==> src/rtl/bit_plane_serializer_if.sv <==
// ---------------------------------------------------------------------------
// bit_plane_serializer_if
//   Handshake bundle between an operand source, the bit-plane serializer and
//   the popcount adder tree / shift-accumulator downstream.
//
//   Input stream : in_valid, in_ready, in_data (M lanes x N bits), in_signed
//   Output stream: out_valid, out_ready, out_plane (M bits), out_msb_a,
//                  out_last, out_bit_idx
//
//   modport master : environment side (drives operands, consumes planes)
//   modport slave  : serializer side
// ---------------------------------------------------------------------------
interface bit_plane_serializer_if #(
    parameter int M = 16,
    parameter int N = 8
);
    localparam int IDX_W = $clog2(N);

    logic             in_valid;
    logic             in_ready;
    logic [M*N-1:0]   in_data;
    logic             in_signed;

    logic             out_valid;
    logic             out_ready;
    logic [M-1:0]     out_plane;
    logic             out_msb_a;
    logic             out_last;
    logic [IDX_W-1:0] out_bit_idx;

    modport master (
        output in_valid, in_data, in_signed, out_ready,
        input  in_ready, out_valid, out_plane, out_msb_a, out_last, out_bit_idx
    );

    modport slave (
        input  in_valid, in_data, in_signed, out_ready,
        output in_ready, out_valid, out_plane, out_msb_a, out_last, out_bit_idx
    );
endinterface

==> src/rtl/bit_plane_serializer.sv <==
// ---------------------------------------------------------------------------
// bit_plane_serializer
//   Producer side of the bit-serial SMAC datapath. Accepts a vector of M
//   parallel N-bit operands and emits one M-bit bit-plane per cycle, LSB
//   plane first. out_msb_a flags the sign plane of a signed vector so the
//   downstream adder subtracts it, completing two's-complement weighting.
//
//   Ports:
//     clk  - clock
//     rst  - synchronous active-high reset (aborts any vector in flight)
//     bus  - bit_plane_serializer_if.slave
//              in_valid/in_ready/in_data/in_signed   : operand vector input
//              out_valid/out_ready/out_plane/out_msb_a/
//              out_last/out_bit_idx                  : bit-plane output
//
//   Optional feature (macro SMAC_SERIALIZER_PRELOAD_EN):
//     Adds a one-entry preload buffer so a new vector can be accepted while
//     the current one is shifting out, giving back-to-back vectors with no
//     idle cycle. Without the macro there is one idle cycle per vector.
// ---------------------------------------------------------------------------
module bit_plane_serializer #(
    parameter int M = 16,
    parameter int N = 8
) (
    input logic                   clk,
    input logic                   rst,
    bit_plane_serializer_if.slave bus
);
    localparam int IDX_W = $clog2(N);

    typedef enum logic [0:0] {IDLE, SHIFT} state_t;

    state_t           state_q, state_d;
    logic [M*N-1:0]   work_q, work_d;
    logic             signed_q, signed_d;
    logic [IDX_W-1:0] bit_idx_q, bit_idx_d;

`ifdef SMAC_SERIALIZER_PRELOAD_EN
    logic [M*N-1:0]   pre_data_q, pre_data_d;
    logic             pre_signed_q, pre_signed_d;
    logic             pre_full_q, pre_full_d;
`endif

    logic shifting;
    logic last_plane;
    logic accept;
    logic xfer;

    // Gather bit idx of every lane into one plane.
    function automatic logic [M-1:0] extract_plane(input logic [M*N-1:0] v,
                                                   input logic [IDX_W-1:0] idx);
        logic [M-1:0] p;
        p = '0;
        for (int i = 0; i < M; i++) begin
            p[i] = v[i*N + int'(idx)];
        end
        return p;
    endfunction

    assign shifting   = (state_q == SHIFT);
    assign last_plane = (bit_idx_q == IDX_W'(N-1));

    // Outputs depend only on registered state; in_* never reaches out_*.
    assign bus.out_valid   = shifting;
    assign bus.out_plane   = shifting ? extract_plane(work_q, bit_idx_q) : '0;
    assign bus.out_last    = shifting & last_plane;
    assign bus.out_msb_a   = shifting & last_plane & signed_q;
    assign bus.out_bit_idx = bit_idx_q;

`ifdef SMAC_SERIALIZER_PRELOAD_EN
    assign bus.in_ready = ~rst & ~pre_full_q;
`else
    assign bus.in_ready = ~rst & ~shifting;
`endif

    assign accept = bus.in_valid & bus.in_ready;
    assign xfer   = shifting & bus.out_ready;

    always_comb begin
        state_d   = state_q;
        work_d    = work_q;
        signed_d  = signed_q;
        bit_idx_d = bit_idx_q;
`ifdef SMAC_SERIALIZER_PRELOAD_EN
        pre_data_d   = pre_data_q;
        pre_signed_d = pre_signed_q;
        pre_full_d   = pre_full_q;
`endif
        unique case (state_q)
            IDLE: begin
                if (accept) begin
                    work_d    = bus.in_data;
                    signed_d  = bus.in_signed;
                    bit_idx_d = '0;
                    state_d   = SHIFT;
                end
            end
            SHIFT: begin
`ifdef SMAC_SERIALIZER_PRELOAD_EN
                // Park a vector accepted mid-stream; the last-plane branch
                // below may instead route it straight into work.
                if (accept) begin
                    pre_data_d   = bus.in_data;
                    pre_signed_d = bus.in_signed;
                    pre_full_d   = 1'b1;
                end
`endif
                if (xfer) begin
                    if (!last_plane) begin
                        bit_idx_d = bit_idx_q + IDX_W'(1);
                    end else begin
                        bit_idx_d = '0;
`ifdef SMAC_SERIALIZER_PRELOAD_EN
                        if (pre_full_q) begin
                            work_d     = pre_data_q;
                            signed_d   = pre_signed_q;
                            pre_full_d = 1'b0;
                        end else if (accept) begin
                            work_d     = bus.in_data;
                            signed_d   = bus.in_signed;
                            pre_full_d = 1'b0;
                        end else begin
                            state_d = IDLE;
                        end
`else
                        state_d = IDLE;
`endif
                    end
                end
            end
            default: state_d = IDLE;
        endcase
    end

    always_ff @(posedge clk) begin
        if (rst) begin
            state_q   <= IDLE;
            work_q    <= '0;
            signed_q  <= 1'b0;
            bit_idx_q <= '0;
`ifdef SMAC_SERIALIZER_PRELOAD_EN
            pre_data_q   <= '0;
            pre_signed_q <= 1'b0;
            pre_full_q   <= 1'b0;
`endif
        end else begin
            state_q   <= state_d;
            work_q    <= work_d;
            signed_q  <= signed_d;
            bit_idx_q <= bit_idx_d;
`ifdef SMAC_SERIALIZER_PRELOAD_EN
            pre_data_q   <= pre_data_d;
            pre_signed_q <= pre_signed_d;
            pre_full_q   <= pre_full_d;
`endif
        end
    end
endmodule
==> src/flat_wrapper.sv <==
// flat-port wrapper written by rule: the top's interface ports become plain ports
module bit_plane_serializer_flat 
#(
    parameter int M = 16,
    parameter int N = 8
)
  (clk, rst, bus_in_valid, bus_in_data, bus_in_signed, bus_out_ready, bus_in_ready, bus_out_valid, bus_out_plane, bus_out_msb_a, bus_out_last, bus_out_bit_idx);
  bit_plane_serializer_if #(.M(M), .N(N)) bus_i ();
  input logic clk;
  input logic rst;
  input wire logic [$bits(bus_i.in_valid)-1:0] bus_in_valid;
  input wire logic [$bits(bus_i.in_data)-1:0] bus_in_data;
  input wire logic [$bits(bus_i.in_signed)-1:0] bus_in_signed;
  input wire logic [$bits(bus_i.out_ready)-1:0] bus_out_ready;
  output wire logic [$bits(bus_i.in_ready)-1:0] bus_in_ready;
  output wire logic [$bits(bus_i.out_valid)-1:0] bus_out_valid;
  output wire logic [$bits(bus_i.out_plane)-1:0] bus_out_plane;
  output wire logic [$bits(bus_i.out_msb_a)-1:0] bus_out_msb_a;
  output wire logic [$bits(bus_i.out_last)-1:0] bus_out_last;
  output wire logic [$bits(bus_i.out_bit_idx)-1:0] bus_out_bit_idx;
  assign bus_i.in_valid = bus_in_valid;
  assign bus_i.in_data = bus_in_data;
  assign bus_i.in_signed = bus_in_signed;
  assign bus_i.out_ready = bus_out_ready;
  assign bus_in_ready = bus_i.in_ready;
  assign bus_out_valid = bus_i.out_valid;
  assign bus_out_plane = bus_i.out_plane;
  assign bus_out_msb_a = bus_i.out_msb_a;
  assign bus_out_last = bus_i.out_last;
  assign bus_out_bit_idx = bus_i.out_bit_idx;
  bit_plane_serializer #(.M(M), .N(N)) u_core (.clk(clk), .rst(rst), .bus(bus_i));
endmodule
==> config.mk <==
export PLATFORM = asap7
export DESIGN_NAME = bit_plane_serializer_flat
export DESIGN_NICKNAME = d
export VERILOG_FILES = /design/src/rtl/bit_plane_serializer_if.sv /design/src/rtl/bit_plane_serializer.sv /design/src/flat_wrapper.sv
export SDC_FILE = /design/constraint.sdc
export NUM_CORES = 1
export LEC_CHECK = 0
export BUFFER_PORTS_ARGS = -buffer_cell BUFx2_ASAP7_75t_R
export CAP_MARGIN = 10
export CELL_PAD_IN_SITES_DETAIL_PLACEMENT = 0
export CELL_PAD_IN_SITES_GLOBAL_PLACEMENT = 1
export CORE_MARGIN = 1
export CORE_UTILIZATION = 44
export CORNER = TC
export CTS_CLUSTER_DIAMETER = 8
export CTS_CLUSTER_SIZE = 10
export DETAILED_ROUTE_END_ITERATION = 10
export GPL_ROUTABILITY_DRIVEN = 0
export PLACE_DENSITY_LB_ADDON = 0.1
export SYNTH_ARGS = -nofsm -noshare
export SYNTH_HDL_FRONTEND = slang
export SYNTH_SLANG_ARGS = --single-unit
==> constraint.sdc <==
# times in ps, capacitances in fF
create_clock -name clk -period 350 [get_ports clk]
set_clock_uncertainty 20 [all_clocks]
set_input_delay 70 -clock clk [delete_from_list [all_inputs] [get_ports clk]]
set_output_delay 70 -clock clk [all_outputs]
set_load 1 [all_outputs]
==> asap7_excerpts/config.mk <==
# Excerpt of asap7/config.mk
# The design's config.mk overrides what is set with ?=.
export DONT_USE_CELLS          = *x1p*_ASAP7* *xp*_ASAP7*
export DONT_USE_CELLS          += SDF* ICG*
export IO_PLACER_H             ?= M4
export IO_PLACER_V             ?= M5
export PLACE_DENSITY ?= 0.60
export MIN_ROUTING_LAYER       ?= M2
export MIN_CLK_ROUTING_LAYER   ?= M4
export MAX_ROUTING_LAYER       ?= M7
==> asap7_excerpts/tech.lef <==
# Excerpt of asap7/lef/asap7_tech_1x_201209.lef
LAYER M1
  TYPE ROUTING ;
  DIRECTION VERTICAL ;
  PITCH 0.036 ;
  WIDTH 0.018 ;
END M1
LAYER M2
  TYPE ROUTING ;
  DIRECTION HORIZONTAL ;
  WIDTH 0.018 ;
  PITCH 0.045 0.036 ;
END M2
LAYER M3
  TYPE ROUTING ;
  DIRECTION VERTICAL ;
  PITCH 0.036 ;
  WIDTH 0.018 ;
END M3
LAYER M4
  TYPE ROUTING ;
  DIRECTION HORIZONTAL ;
  PITCH 0.048 ;
  WIDTH 0.024 ;
END M4
LAYER M5
  TYPE ROUTING ;
  DIRECTION VERTICAL ;
  PITCH 0.048 ;
  WIDTH 0.024 ;
END M5
LAYER M6
  TYPE ROUTING ;
  DIRECTION HORIZONTAL ;
  PITCH 0.064 ;
  WIDTH 0.032 ;
END M6
LAYER M7
  TYPE ROUTING ;
  DIRECTION VERTICAL ;
  PITCH 0.064 ;
  WIDTH 0.032 ;
  TYPE ROUTING ;
  DIRECTION VERTICAL ;
END M7
# Excerpt of asap7/lef/asap7sc7p5t_28_R_1x_220121a.lef
SITE asap7sc7p5t
  CLASS CORE ;
  SIZE 0.054 BY 0.270 ;
END asap7sc7p5t
==> asap7_excerpts/setRC.tcl <==
# Excerpt of asap7/setRC.tcl
# kohm/um and fF/um, for estimates until the routed wires are extracted.
set_layer_rc -layer M2 -resistance 4.62311E-02 -capacitance 1.84542E-01
set_layer_rc -layer M3 -resistance 3.63251E-02 -capacitance 1.53955E-01
set_layer_rc -layer M4 -resistance 2.03083E-02 -capacitance 1.89434E-01
set_layer_rc -layer M5 -resistance 1.93005E-02 -capacitance 1.71593E-01
set_layer_rc -layer M6 -resistance 1.18619E-02 -capacitance 1.76146E-01
set_layer_rc -layer M7 -resistance 1.25311E-02 -capacitance 1.47030E-01
set_wire_rc -signal -resistance 3.23151E-02 -capacitance 1.73323E-01
set_wire_rc -clock -resistance 5.13971E-02 -capacitance 1.44549E-01
==> asap7_excerpts/cells.lib <==
/* An excerpt, not the whole library; the values are those that the flow read. Cells: for some kinds
   of gate, the type with the most instances after synthesis (run 1). It also covers part of the
   worst setup path after synthesis (run 1). Some of that path's arcs have their delay table, with
   only the index points near the path's slews and loads. Further tables are examples, with their
   first few index points only. Units and nominal conditions, the same in each file, are given once.
   Other cells, attributes and tables are omitted. */
/* asap7/lib/NLDM/asap7sc7p5t_INVBUF_RVT_TT_nldm_220122.lib.gz */
library (asap7sc7p5t_INVBUF_RVT_TT_nldm_211120) {
  delay_model : table_lookup;
  capacitive_load_unit (1,ff);
  leakage_power_unit : "1pW";
  time_unit : "1ps";
  voltage_unit : "1V";
  nom_temperature : 25;
  nom_voltage : 0.7;
  operating_conditions (PVT_0P7V_25C) {
    process : 1;
    temperature : 25;
    voltage : 0.7;
  }
  lu_table_template (delay_template_7x7_x1) {
    variable_1 : input_net_transition;
    variable_2 : total_output_net_capacitance;
  }
  cell (BUFx2_ASAP7_75t_R) {
    area : 0.0729;
    pin (Y) {
      direction : output;
      function : "A";
      timing () {
        related_pin : "A";
        timing_sense : positive_unate;
        timing_type : combinational;
        cell_fall (delay_template_7x7_x1) {
          index_1 ("5, 10, 20");
          index_2 ("1.44, 2.88, 5.76");
          values ( \
            "18.469, 21.5177, 26.7805", \
            "20.1543, 23.2247, 28.4881", \
            "23.8343, 26.8191, 32.0155" \
          );
        }
      }
    }
    pin (A) {
      direction : input;
      capacitance : 0.534279;
    }
  }
  cell (BUFx3_ASAP7_75t_R) {
    area : 0.08748;
    pin (Y) {
      direction : output;
      function : "A";
      timing () {
        related_pin : "A";
        timing_sense : positive_unate;
        timing_type : combinational;
        cell_fall (delay_template_7x7_x1) {
          index_1 ("20, 40");
          index_2 ("5.76, 11.52, 23.04");
          values ( \
            "27.9728, 34.4761, 47.1618", \
            "34.4179, 41.1153, 53.6814" \
          );
        }
      }
    }
    pin (A) {
      direction : input;
      capacitance : 0.62959;
    }
  }
  cell (INVx1_ASAP7_75t_R) {
    area : 0.04374;
    pin (Y) {
      direction : output;
      function : "!A";
      timing () {
        related_pin : "A";
        timing_sense : negative_unate;
        timing_type : combinational;
        cell_fall (delay_template_7x7_x1) {
          index_1 ("10, 20, 40");
          index_2 ("0.72, 1.44");
          values ( \
            "7.71302, 10.1596", \
            "10.1061, 13.3743", \
            "13.269, 17.8226" \
          );
        }
      }
    }
    pin (A) {
      direction : input;
      capacitance : 0.619928;
    }
  }
}
/* asap7/lib/NLDM/asap7sc7p5t_OA_RVT_TT_nldm_211120.lib.gz */
library (asap7sc7p5t_OA_RVT_TT_nldm_211120) {
  cell (OA21x2_ASAP7_75t_R) {
    area : 0.10206;
    leakage_power () {
      value : 177.822;
    }
    pin (Y) {
      direction : output;
      function : "(A1 * B) + (A2 * B)";
    }
    pin (A1) {
      direction : input;
      capacitance : 0.554684;
    }
    pin (A2) {
      direction : input;
      capacitance : 0.584891;
    }
    pin (B) {
      direction : input;
      capacitance : 0.572654;
    }
  }
}
/* asap7/lib/NLDM/asap7sc7p5t_SEQ_RVT_TT_nldm_220123.lib */
library (asap7sc7p5t_SEQ_RVT_TT_nldm_220123) {
  lu_table_template (delay_template_7x7) {
    variable_1 : input_net_transition;
    variable_2 : total_output_net_capacitance;
  }
  power_lut_template (passive_power_template_7x1) {
    variable_1 : input_transition_time;
  }
  cell (DFFHQNx1_ASAP7_75t_R) {
    area : 0.2916;
    leakage_power () {
      value : 229.737;
    }
    pin (QN) {
      direction : output;
      function : "IQN";
      timing () {
        related_pin : "CLK";
        timing_sense : non_unate;
        timing_type : rising_edge;
        cell_rise (delay_template_7x7) {
          index_1 ("5, 10");
          index_2 ("0.72, 1.44");
          values ( \
            "46.8856, 51.7585", \
            "48.6113, 53.4897" \
          );
        }
      }
    }
    pin (CLK) {
      direction : input;
      capacitance : 0.474736;
      internal_power () {
        when : "(!D * !QN)";
        fall_power (passive_power_template_7x1) {
          index_1 ("5, 10");
          values ( \
            "0.573837, 0.570405" \
          );
        }
      }
    }
    pin (D) {
      direction : input;
      capacitance : 0.558822;
    }
    ff (IQN,IQNN) {
      clocked_on : "CLK";
      next_state : "!D";
    }
  }
}
/* asap7/lib/NLDM/asap7sc7p5t_SIMPLE_RVT_TT_nldm_211120.lib.gz */
library (asap7sc7p5t_SIMPLE_RVT_TT_nldm_211120) {
  lu_table_template (delay_template_7x7_x1) {
    variable_1 : input_net_transition;
    variable_2 : total_output_net_capacitance;
  }
  cell (AND2x2_ASAP7_75t_R) {
    area : 0.08748;
    pin (Y) {
      direction : output;
      function : "(A * B)";
      timing () {
        related_pin : "B";
        timing_sense : positive_unate;
        timing_type : combinational;
        cell_fall (delay_template_7x7_x1) {
          index_1 ("10, 20, 40");
          index_2 ("2.88, 5.76, 11.52");
          values ( \
            "23.8095, 29.1045, 38.8141", \
            "27.4639, 32.7735, 42.4365", \
            "34.0313, 39.3245, 49.0644" \
          );
        }
      }
    }
    pin (A) {
      direction : input;
      capacitance : 0.483326;
    }
    pin (B) {
      direction : input;
      capacitance : 0.526322;
    }
  }
  cell (NAND2x1_ASAP7_75t_R) {
    area : 0.08748;
    leakage_power () {
      value : 91.2355;
    }
    pin (Y) {
      direction : output;
      function : "(!A) + (!B)";
      timing () {
        related_pin : "A";
        timing_sense : negative_unate;
        timing_type : combinational;
        cell_rise (delay_template_7x7_x1) {
          index_1 ("20, 40");
          index_2 ("0.72, 1.44");
          values ( \
            "15.7507, 18.7545", \
            "21.3315, 25.3203" \
          );
        }
      }
    }
    pin (A) {
      direction : input;
      capacitance : 0.990183;
    }
    pin (B) {
      direction : input;
      capacitance : 0.990331;
    }
  }
}
; ---- Use of the excerpt's cells after synthesis (run 1)
[synth_cells_by_type]
columns = cell, n, area_um2
row1 = DFFHQNx1, 133, 38.783
row2 = OA21x2, 132, 13.472
row3 = NAND2x1, 82, 7.173
row4 = INVx1, 39, 1.706
row5 = BUFx2, 32, 2.333
row6 = BUFx3, 25, 2.187
row7 = AND2x2, 19, 1.662
row8 = other types (14), 252, 28.898
row9 = all cells, 714, 96.213

; ---- Worst setup path after synthesis (run 1), arc by arc
; Ideal clock, no wire load.
[synth_path_start]
path_type = register to output
launch_clock_arrival_ps = 0.0
[synth_path_arcs]
columns = cell, arc, edge_in_out, input_slew_ps, fanout, output_load_fF, cell_delay_ps
row1 = DFFHQNx1, CLK to QN, rise to rise, 0.0, 2, 1.15, 48.1
row2 = INVx1, A to Y, rise to fall, 22.1, 2, 1.07, 12.1
row3 = BUFx2, A to Y, fall to fall, 12.8, 10, 4.09, 26.4
row4 = AND2x2, B to Y, fall to fall, 18.3, 7, 6.35, 33.1
row5 = BUFx3, A to Y, fall to fall, 26.1, 10, 9.58, 34.3
row6 = NAND2x1, A to Y, fall to rise, 26.0, 1, 0.57, 16.7
row7 = AND4x1, D to Y, rise to rise, 16.1, 1, 1.00, 33.1
[synth_capture]
t_arrival_ps = 203.8
t_required_ps = 260.0
slack_ps = 56.2

==> results of run 1 <==
==> cell usage after synthesis <==
master / count / area, um^2
AND2x2: 19 / 1.66
AND3x1: 4 / 0.350
AND4x1: 16 / 1.63
AO21x1: 33 / 2.89
AOI21x1: 2 / 0.233
BUFx12f: 10 / 2.62
BUFx2: 32 / 2.33
BUFx3: 25 / 2.19
BUFx6f: 1 / 0.146
DFFHQNx1: 133 / 38.8
INVx1: 39 / 1.71
INVx2: 1 / 0.0583
NAND2x1: 82 / 7.17
NOR2x1: 2 / 0.175
OA211x2: 32 / 3.73
OA21x2: 132 / 13.5
OAI21x1: 129 / 15.0
OR2x2: 1 / 0.0875
OR3x1: 19 / 1.66
OR4x1: 1 / 0.102
XNOR2x2: 1 / 0.160
==> repair_timing <==
item	CTS	global route
pin swaps	12	8
setup buffers	8	0
hold endpoints to repair	130	8
endpoints found under the setup margin	19	21
gates resized for setup	45	13
cloned	8	0
hold buffers	130	8
==> layout by cell type (no fill, tap or decap), types with 16 or more instances in the layout <==
master    instances
NAND2x1          76
OA211x2          32
AO21x1           33
BUFx2           278
OR3x1            19
DFFHQNx1        131
BUFx10           18
OA21x2          132
BUFx3            33
AND4x1           16
OAI21x1         129
INVx1            38
==> final timing paths <==
kind | start | to | slack, ps | depth (start not counted)
worst max-delay path | u_core.bus.out_bit_idx[0] | bus_out_plane[7] | -67 | 7
worst min-delay path | bus_in_data[111] | u_core.work_q[111] | 6 | 3
worst max register to register | u_core.bus.out_valid | u_core.work_q[35] | 27 | 5
worst min register to register | u_core.signed_q | u_core.signed_q | 47 | 2
==> worst min-delay path, stage by stage <==
cell and delay [ps]:
BUFx2 15, BUFx2 17, OA21x2 22
==> power breakdown <==
part / internal, uW / total [uW] / switching [uW]
clock: 358 / 551 / 193
combinational: 160 / 265 / 105
sequential: 514 / 556 / 41.9
total: 1030 / 1370 / 340
==> flip-flops by register name (all words and copies together), names as in the netlist <==
name,flops
u_core.bus.out_bit_idx,3
u_core.work_q,128
u_core.bus.out_valid,1
u_core.signed_q,1
==> kinds of logic (layout without fill, tap and decap cells) <==
kind of cell / after synthesis / after routing / synth area share, %
DFF: 133 / 133 / 40.3
and+or+nand+nor: 144 / 144 / 13.4
buffers and inverters: 108 / 402 / 9.41
AOI/OAI and AO/OA: 328 / 328 / 36.8
xor gates and xnor gates: 1 / 1 / 0.167
==> cell type report <==
| class | count | area share (%) |
|---|---|---|
| multi-input combinational | 473 | 38.8 |
| sequential | 133 | 30.6 |
| timing repair buffer | 330 | 21.6 |
| clock buffer | 26 | 4.60 |
| tap | 108 | 2.48 |
| inverter | 40 | 1.40 |
| clock inverter | 6 | 0.391 |
==> per-stage QoR <==
stage / hold slack [ps] / std cells
floorplan: 43.6 / 714
global placement: 46.1 / 930
detailed placement: 46.8 / 930
CTS: 2.56 / 1108
global route: 0.258 / 1116
finish: 5.68 / 1116
==> metal layers <==
metal | global-route usage [%] | part of all wire (%) | wire [um] | up-vias
M7 | 0 | 0 | 0 | -
M6 | 0 | 0 | 0 | 0
M5 | 3.11 | 4.1 | 91 | 0
M4 | 3.23 | 8.3 | 186 | 102
M3 | 19.3 | 47 | 1060 | 357
M2 | 21.8 | 40 | 898 | 3959
M1 | - | - | - | 3024
==> flow_summary.toml, run 1 <==
[worst_setup_path]
cp-start-kind = "register"
critPathKind = "reg2out"
crit_chain = "BUFx6f -> BUFx16f -> AND2x2 -> AO21x1 -> NAND2x1 -> AND4x1 -> BUFx3"
path_max_fanout = 8
max_stage_delay_ps = 77
crit_path_end_kind = "primary output"
cp_top_family = "flip-flops"
crit_slowest_cell = "DFFHQNx3"
crit_arrival_ps = 327
path_buf_inv = 3
cp_data_required_time_ps = 260

[floorplanning]
die-area_um2 = 282
die_h_um = 16.8
coreArea_um2 = 215
io_pins = 156
die_w_um = 16.8
rows = 54
initial_utilization_pct = 44.8

[pwr]
peakVddDrop_mv = 3.86
finalPower_uw = 1370
powerDensity_mw_per_mm2 = 10800
cellLeakagePower_uw = 0.122

[clock_network]
cts_tree = "built"
htree_levels = 4
clkTransAtPathRegs_ps = 16
clock-root-buffer = "BUFx4"
clock-sinks = 133
cts_buffers = 17
clk_latency_ps = 82
clock_path_buffers = 2

[drt]
drt-total-wl_um = 2240
vias = 7442
drt_iter0_drc = 104
ant_nets = 0
drcViolationCount = 0
routed_via_density = 6.67
wl_per_cell_um = 2.01
drtPass1Iterations = 4

[finish]
utilization_pct = 59.0
seqCellArea_um2 = 38.8
fin_nets = 1128
final_area_um2 = 127
drive_gt1_share_pct = 55.3
fill_cells = 1144
multi_input_area_um2 = 49.3
syn_to_final_growth_pct = 31.8
n_antenna_cell = 0

[logic_synthesis]
yosysWarningCount = 1
avgSynthCellArea_um2 = 0.135
synth.cell_area_um2 = 96.2
synthCells = 714
ys_seq_area_share_pct = 40.3
synth_seq_cells = 133
yosysUniqueCellTypes = 21
syn_nets = 847

[outcome]
violations = "setup timing"
status = "finished, violations left"

[sta]
rsz0062_at_grt = "true"
worst_pin_slew_ps = 230
hold_viol = 0
layout_setup_ws_ps = -66.6
final_max_slew_viol_count = 0
setup_tns_ps = -1097
max_slew_margin_pct = 28.2
setup_viol = 19
fmax_ghz = 2.40
post-route-min-period_ps = 417
fin_crit_sh_pct = 119

[place]
dpl.hpwl_um = 1400
dp_slack_ps = 16.2
placedInstanceArea_um2 = 106
numPortBuffers = 155

[worst_hold_path]
min_path_type = "in2reg"

[global_route]
overflow = 0
grt_max_degree = 134
grt_pass1_wl_um = 3500
grt_use_total_pct = 9.71
grt_pass1_vias = 7313

[job]
max_cap_violations = 0
Power figures use the tool's default switching activity.
==> run 2: changes to the inputs <==
--- a/config.mk
+++ b/config.mk
@@ -9,8 +9,9 @@
 export CAP_MARGIN = 10
 export CELL_PAD_IN_SITES_DETAIL_PLACEMENT = 0
 export CELL_PAD_IN_SITES_GLOBAL_PLACEMENT = 1
+export CORE_ASPECT_RATIO = 1.5
 export CORE_MARGIN = 1
-export CORE_UTILIZATION = 44
+export CORE_UTILIZATION = 36
 export CORNER = TC
 export CTS_CLUSTER_DIAMETER = 8
 export CTS_CLUSTER_SIZE = 10
==> run 2 against run 1 <==
Count of clock-buffer cells in the layout increased by 4. Sequential cell count unchanged. The flow still finishes with violations (setup timing). Largest power group unchanged. Non-clock buffer count increased by 22. Hold slack improved by 0.51 ps. Cell count increased by 5.3%. Maximum frequency decreased by 0.31%. Critical path depth unchanged. Critical path type unchanged.
==> flow_summary.toml, run 2 (synthesis gave the netlist of run 1 again) <==
[clock_network]
clk_latency_ps = 84
clock-root-buffer = "BUFx4"
htree_levels = 4
clkTransAtPathRegs_ps = 15
cts_buffers = 17
clock_path_buffers = 2
clock-sinks = 133
cts_tree = "built"

[place]
numPortBuffers = 155
dp_cells = 976
dpl.hpwl_um = 1580

[drt]
drtPass1Iterations = 4
drt-total-wl_um = 2330
drt_iter0_drc = 88
ant_nets = 0
routed_via_density = 6.32
drcViolationCount = 0
wl_per_cell_um = 1.98
vias = 7431

[worst_setup_path]
crit_chain = "BUFx6f -> BUFx12f -> NAND2x1 -> OA211x2 -> OR3x1 -> AND4x1 -> BUFx3"
critPathKind = "reg2out"
timing.rr.end = "u_core.work_q[37]"
crit_arrival_ps = 328
crit_path_end_kind = "primary output"
cp_top_family = "buffers and inverters"
path_depth = 7
r2r_start = "u_core.bus.out_valid"
max_stage_delay_ps = 75
path_max_fanout = 21
cp_data_required_time_ps = 260
cp-start-kind = "register"
r2r_setup_slack_ps = 73
path_buf_inv = 3
crit_slowest_cell = "DFFHQNx3"
r2r_cells = 5

[sta]
fmax_ghz = 2.39
setup_viol = 19
final_max_slew_viol_count = 0
worst_pin_slew_ps = 180
hold_viol = 0
rsz0062_at_grt = "true"
post-route-min-period_ps = 418
fin_crit_sh_pct = 119
max_slew_margin_pct = 43.7
hold_ws_ps = 6.19
layout_setup_ws_ps = -67.9

[outcome]
status = "finished, violations left"
violations = "setup timing"

[global_route]
grt_pass1_wl_um = 3590
overflow = 0
grt_use_total_pct = 8.59
grt_pass1_vias = 7397
grt_max_degree = 64

[finish]
fin_nets = 1150
largest_reg_flops = 128
final_common_cell = "BUFx2"
stdcell_count = 1175
syn_to_final_growth_pct = 33.9
drive_gt1_share_pct = 55.9
regMostFlops = "u_core.work_q"
n_antenna_cell = 0
fill_cells = 1356
layout_common_cells = "BUFx2 (304), OA21x2 (132), DFFHQNx1 (132), OAI21x1 (129), NAND2x1 (77)"
multi_input_area_um2 = 49.1
utilization_pct = 49.2
seqCellArea_um2 = 38.8

[worst_hold_path]
hold_end = "u_core.work_q[42]"
hold_depth = 3
min_path_type = "in2reg"
hp-start = "bus_in_data[42]"

[floorplanning]
initial_utilization_pct = 36.7
die_w_um = 15.3
rows = 73
die_h_um = 22.0
coreArea_um2 = 262
die-area_um2 = 338
io_pins = 156

[job]
max_cap_violations = 0

[pwr]
peakVddDrop_mv = 3.51
cellLeakagePower_uw = 0.122
powerDensity_mw_per_mm2 = 10500
finalPower_uw = 1360
[run 2: worst register-to-register path, stage by stage, from the launching register on]
cell	delay, ps
DFFHQNx1	57
INVx1	16
OR3x1	43
BUFx6f	49
OAI21x1	52
OA21x2	27
[run 2: layout make-up]
cell class | count | area share, %
clock inverters | 1 | 0.0792
inverters | 40 | 1.38
repair buffers | 352 | 22.3
flip-flops and latches | 133 | 30.1
clock buffers | 30 | 4.70
well taps | 146 | 3.31
multi-input cells | 473 | 38.1
[run 2: worst max path at each step]
stage                                   start           endpoint  slack, ps
finish              u_core.bus.out_bit_idx[0]  bus_out_plane[11]        -68
global route        u_core.bus.out_bit_idx[0]  bus_out_plane[10]        -82
CTS                 u_core.bus.out_bit_idx[0]  bus_out_plane[10]        -70
detailed placement  u_core.bus.out_bit_idx[0]   bus_out_plane[9]         11
global placement    u_core.bus.out_bit_idx[0]  bus_out_plane[10]         14
floorplan           u_core.bus.out_bit_idx[1]  bus_out_plane[10]         56
[run 2: metrics by stage]
stage               setup TNS, ps  area, um^2  setup slack, ps
detailed placement              0         108             10.9
global route                -1350         129            -82.4
global placement                0         108             14.0
floorplan                       0        96.2             56.2
finish                      -1087         129            -67.9
CTS                         -1165         127            -70.3
[run 2: layer usage]
metal  wire length [um]  up-vias  share of wire [%]  global-route usage (%)
M1                    -     3067                  -                       -
M2                  874     3957                 37                    17.6
M3                 1200      318                 51                    18.4
M4                  167       89                7.2                    3.03
M5                   93        0                4.0                    2.71
M6                    0        0                  0                       0
M7                    0        -                  0                       0
[run 2: timing repair]
| action | in CTS | in global routing |
|---|---|---|
| hold buffers | 131 | 27 |
| cloned | 5 | 0 |
| pin swaps | 11 | 1 |
| setup endpoints to repair | 20 | 19 |
| resized for setup | 48 | 4 |
| endpoints found under the hold margin | 130 | 27 |
| setup buffers | 5 | 0 |
[run 2: report_power, final]
part	leakage, uW	internal, uW	total (uW)	switching [uW]
logic	0.0819	159	265	106
registers	0.0305	514	556	41.3
clock network	0.00915	357	537	180
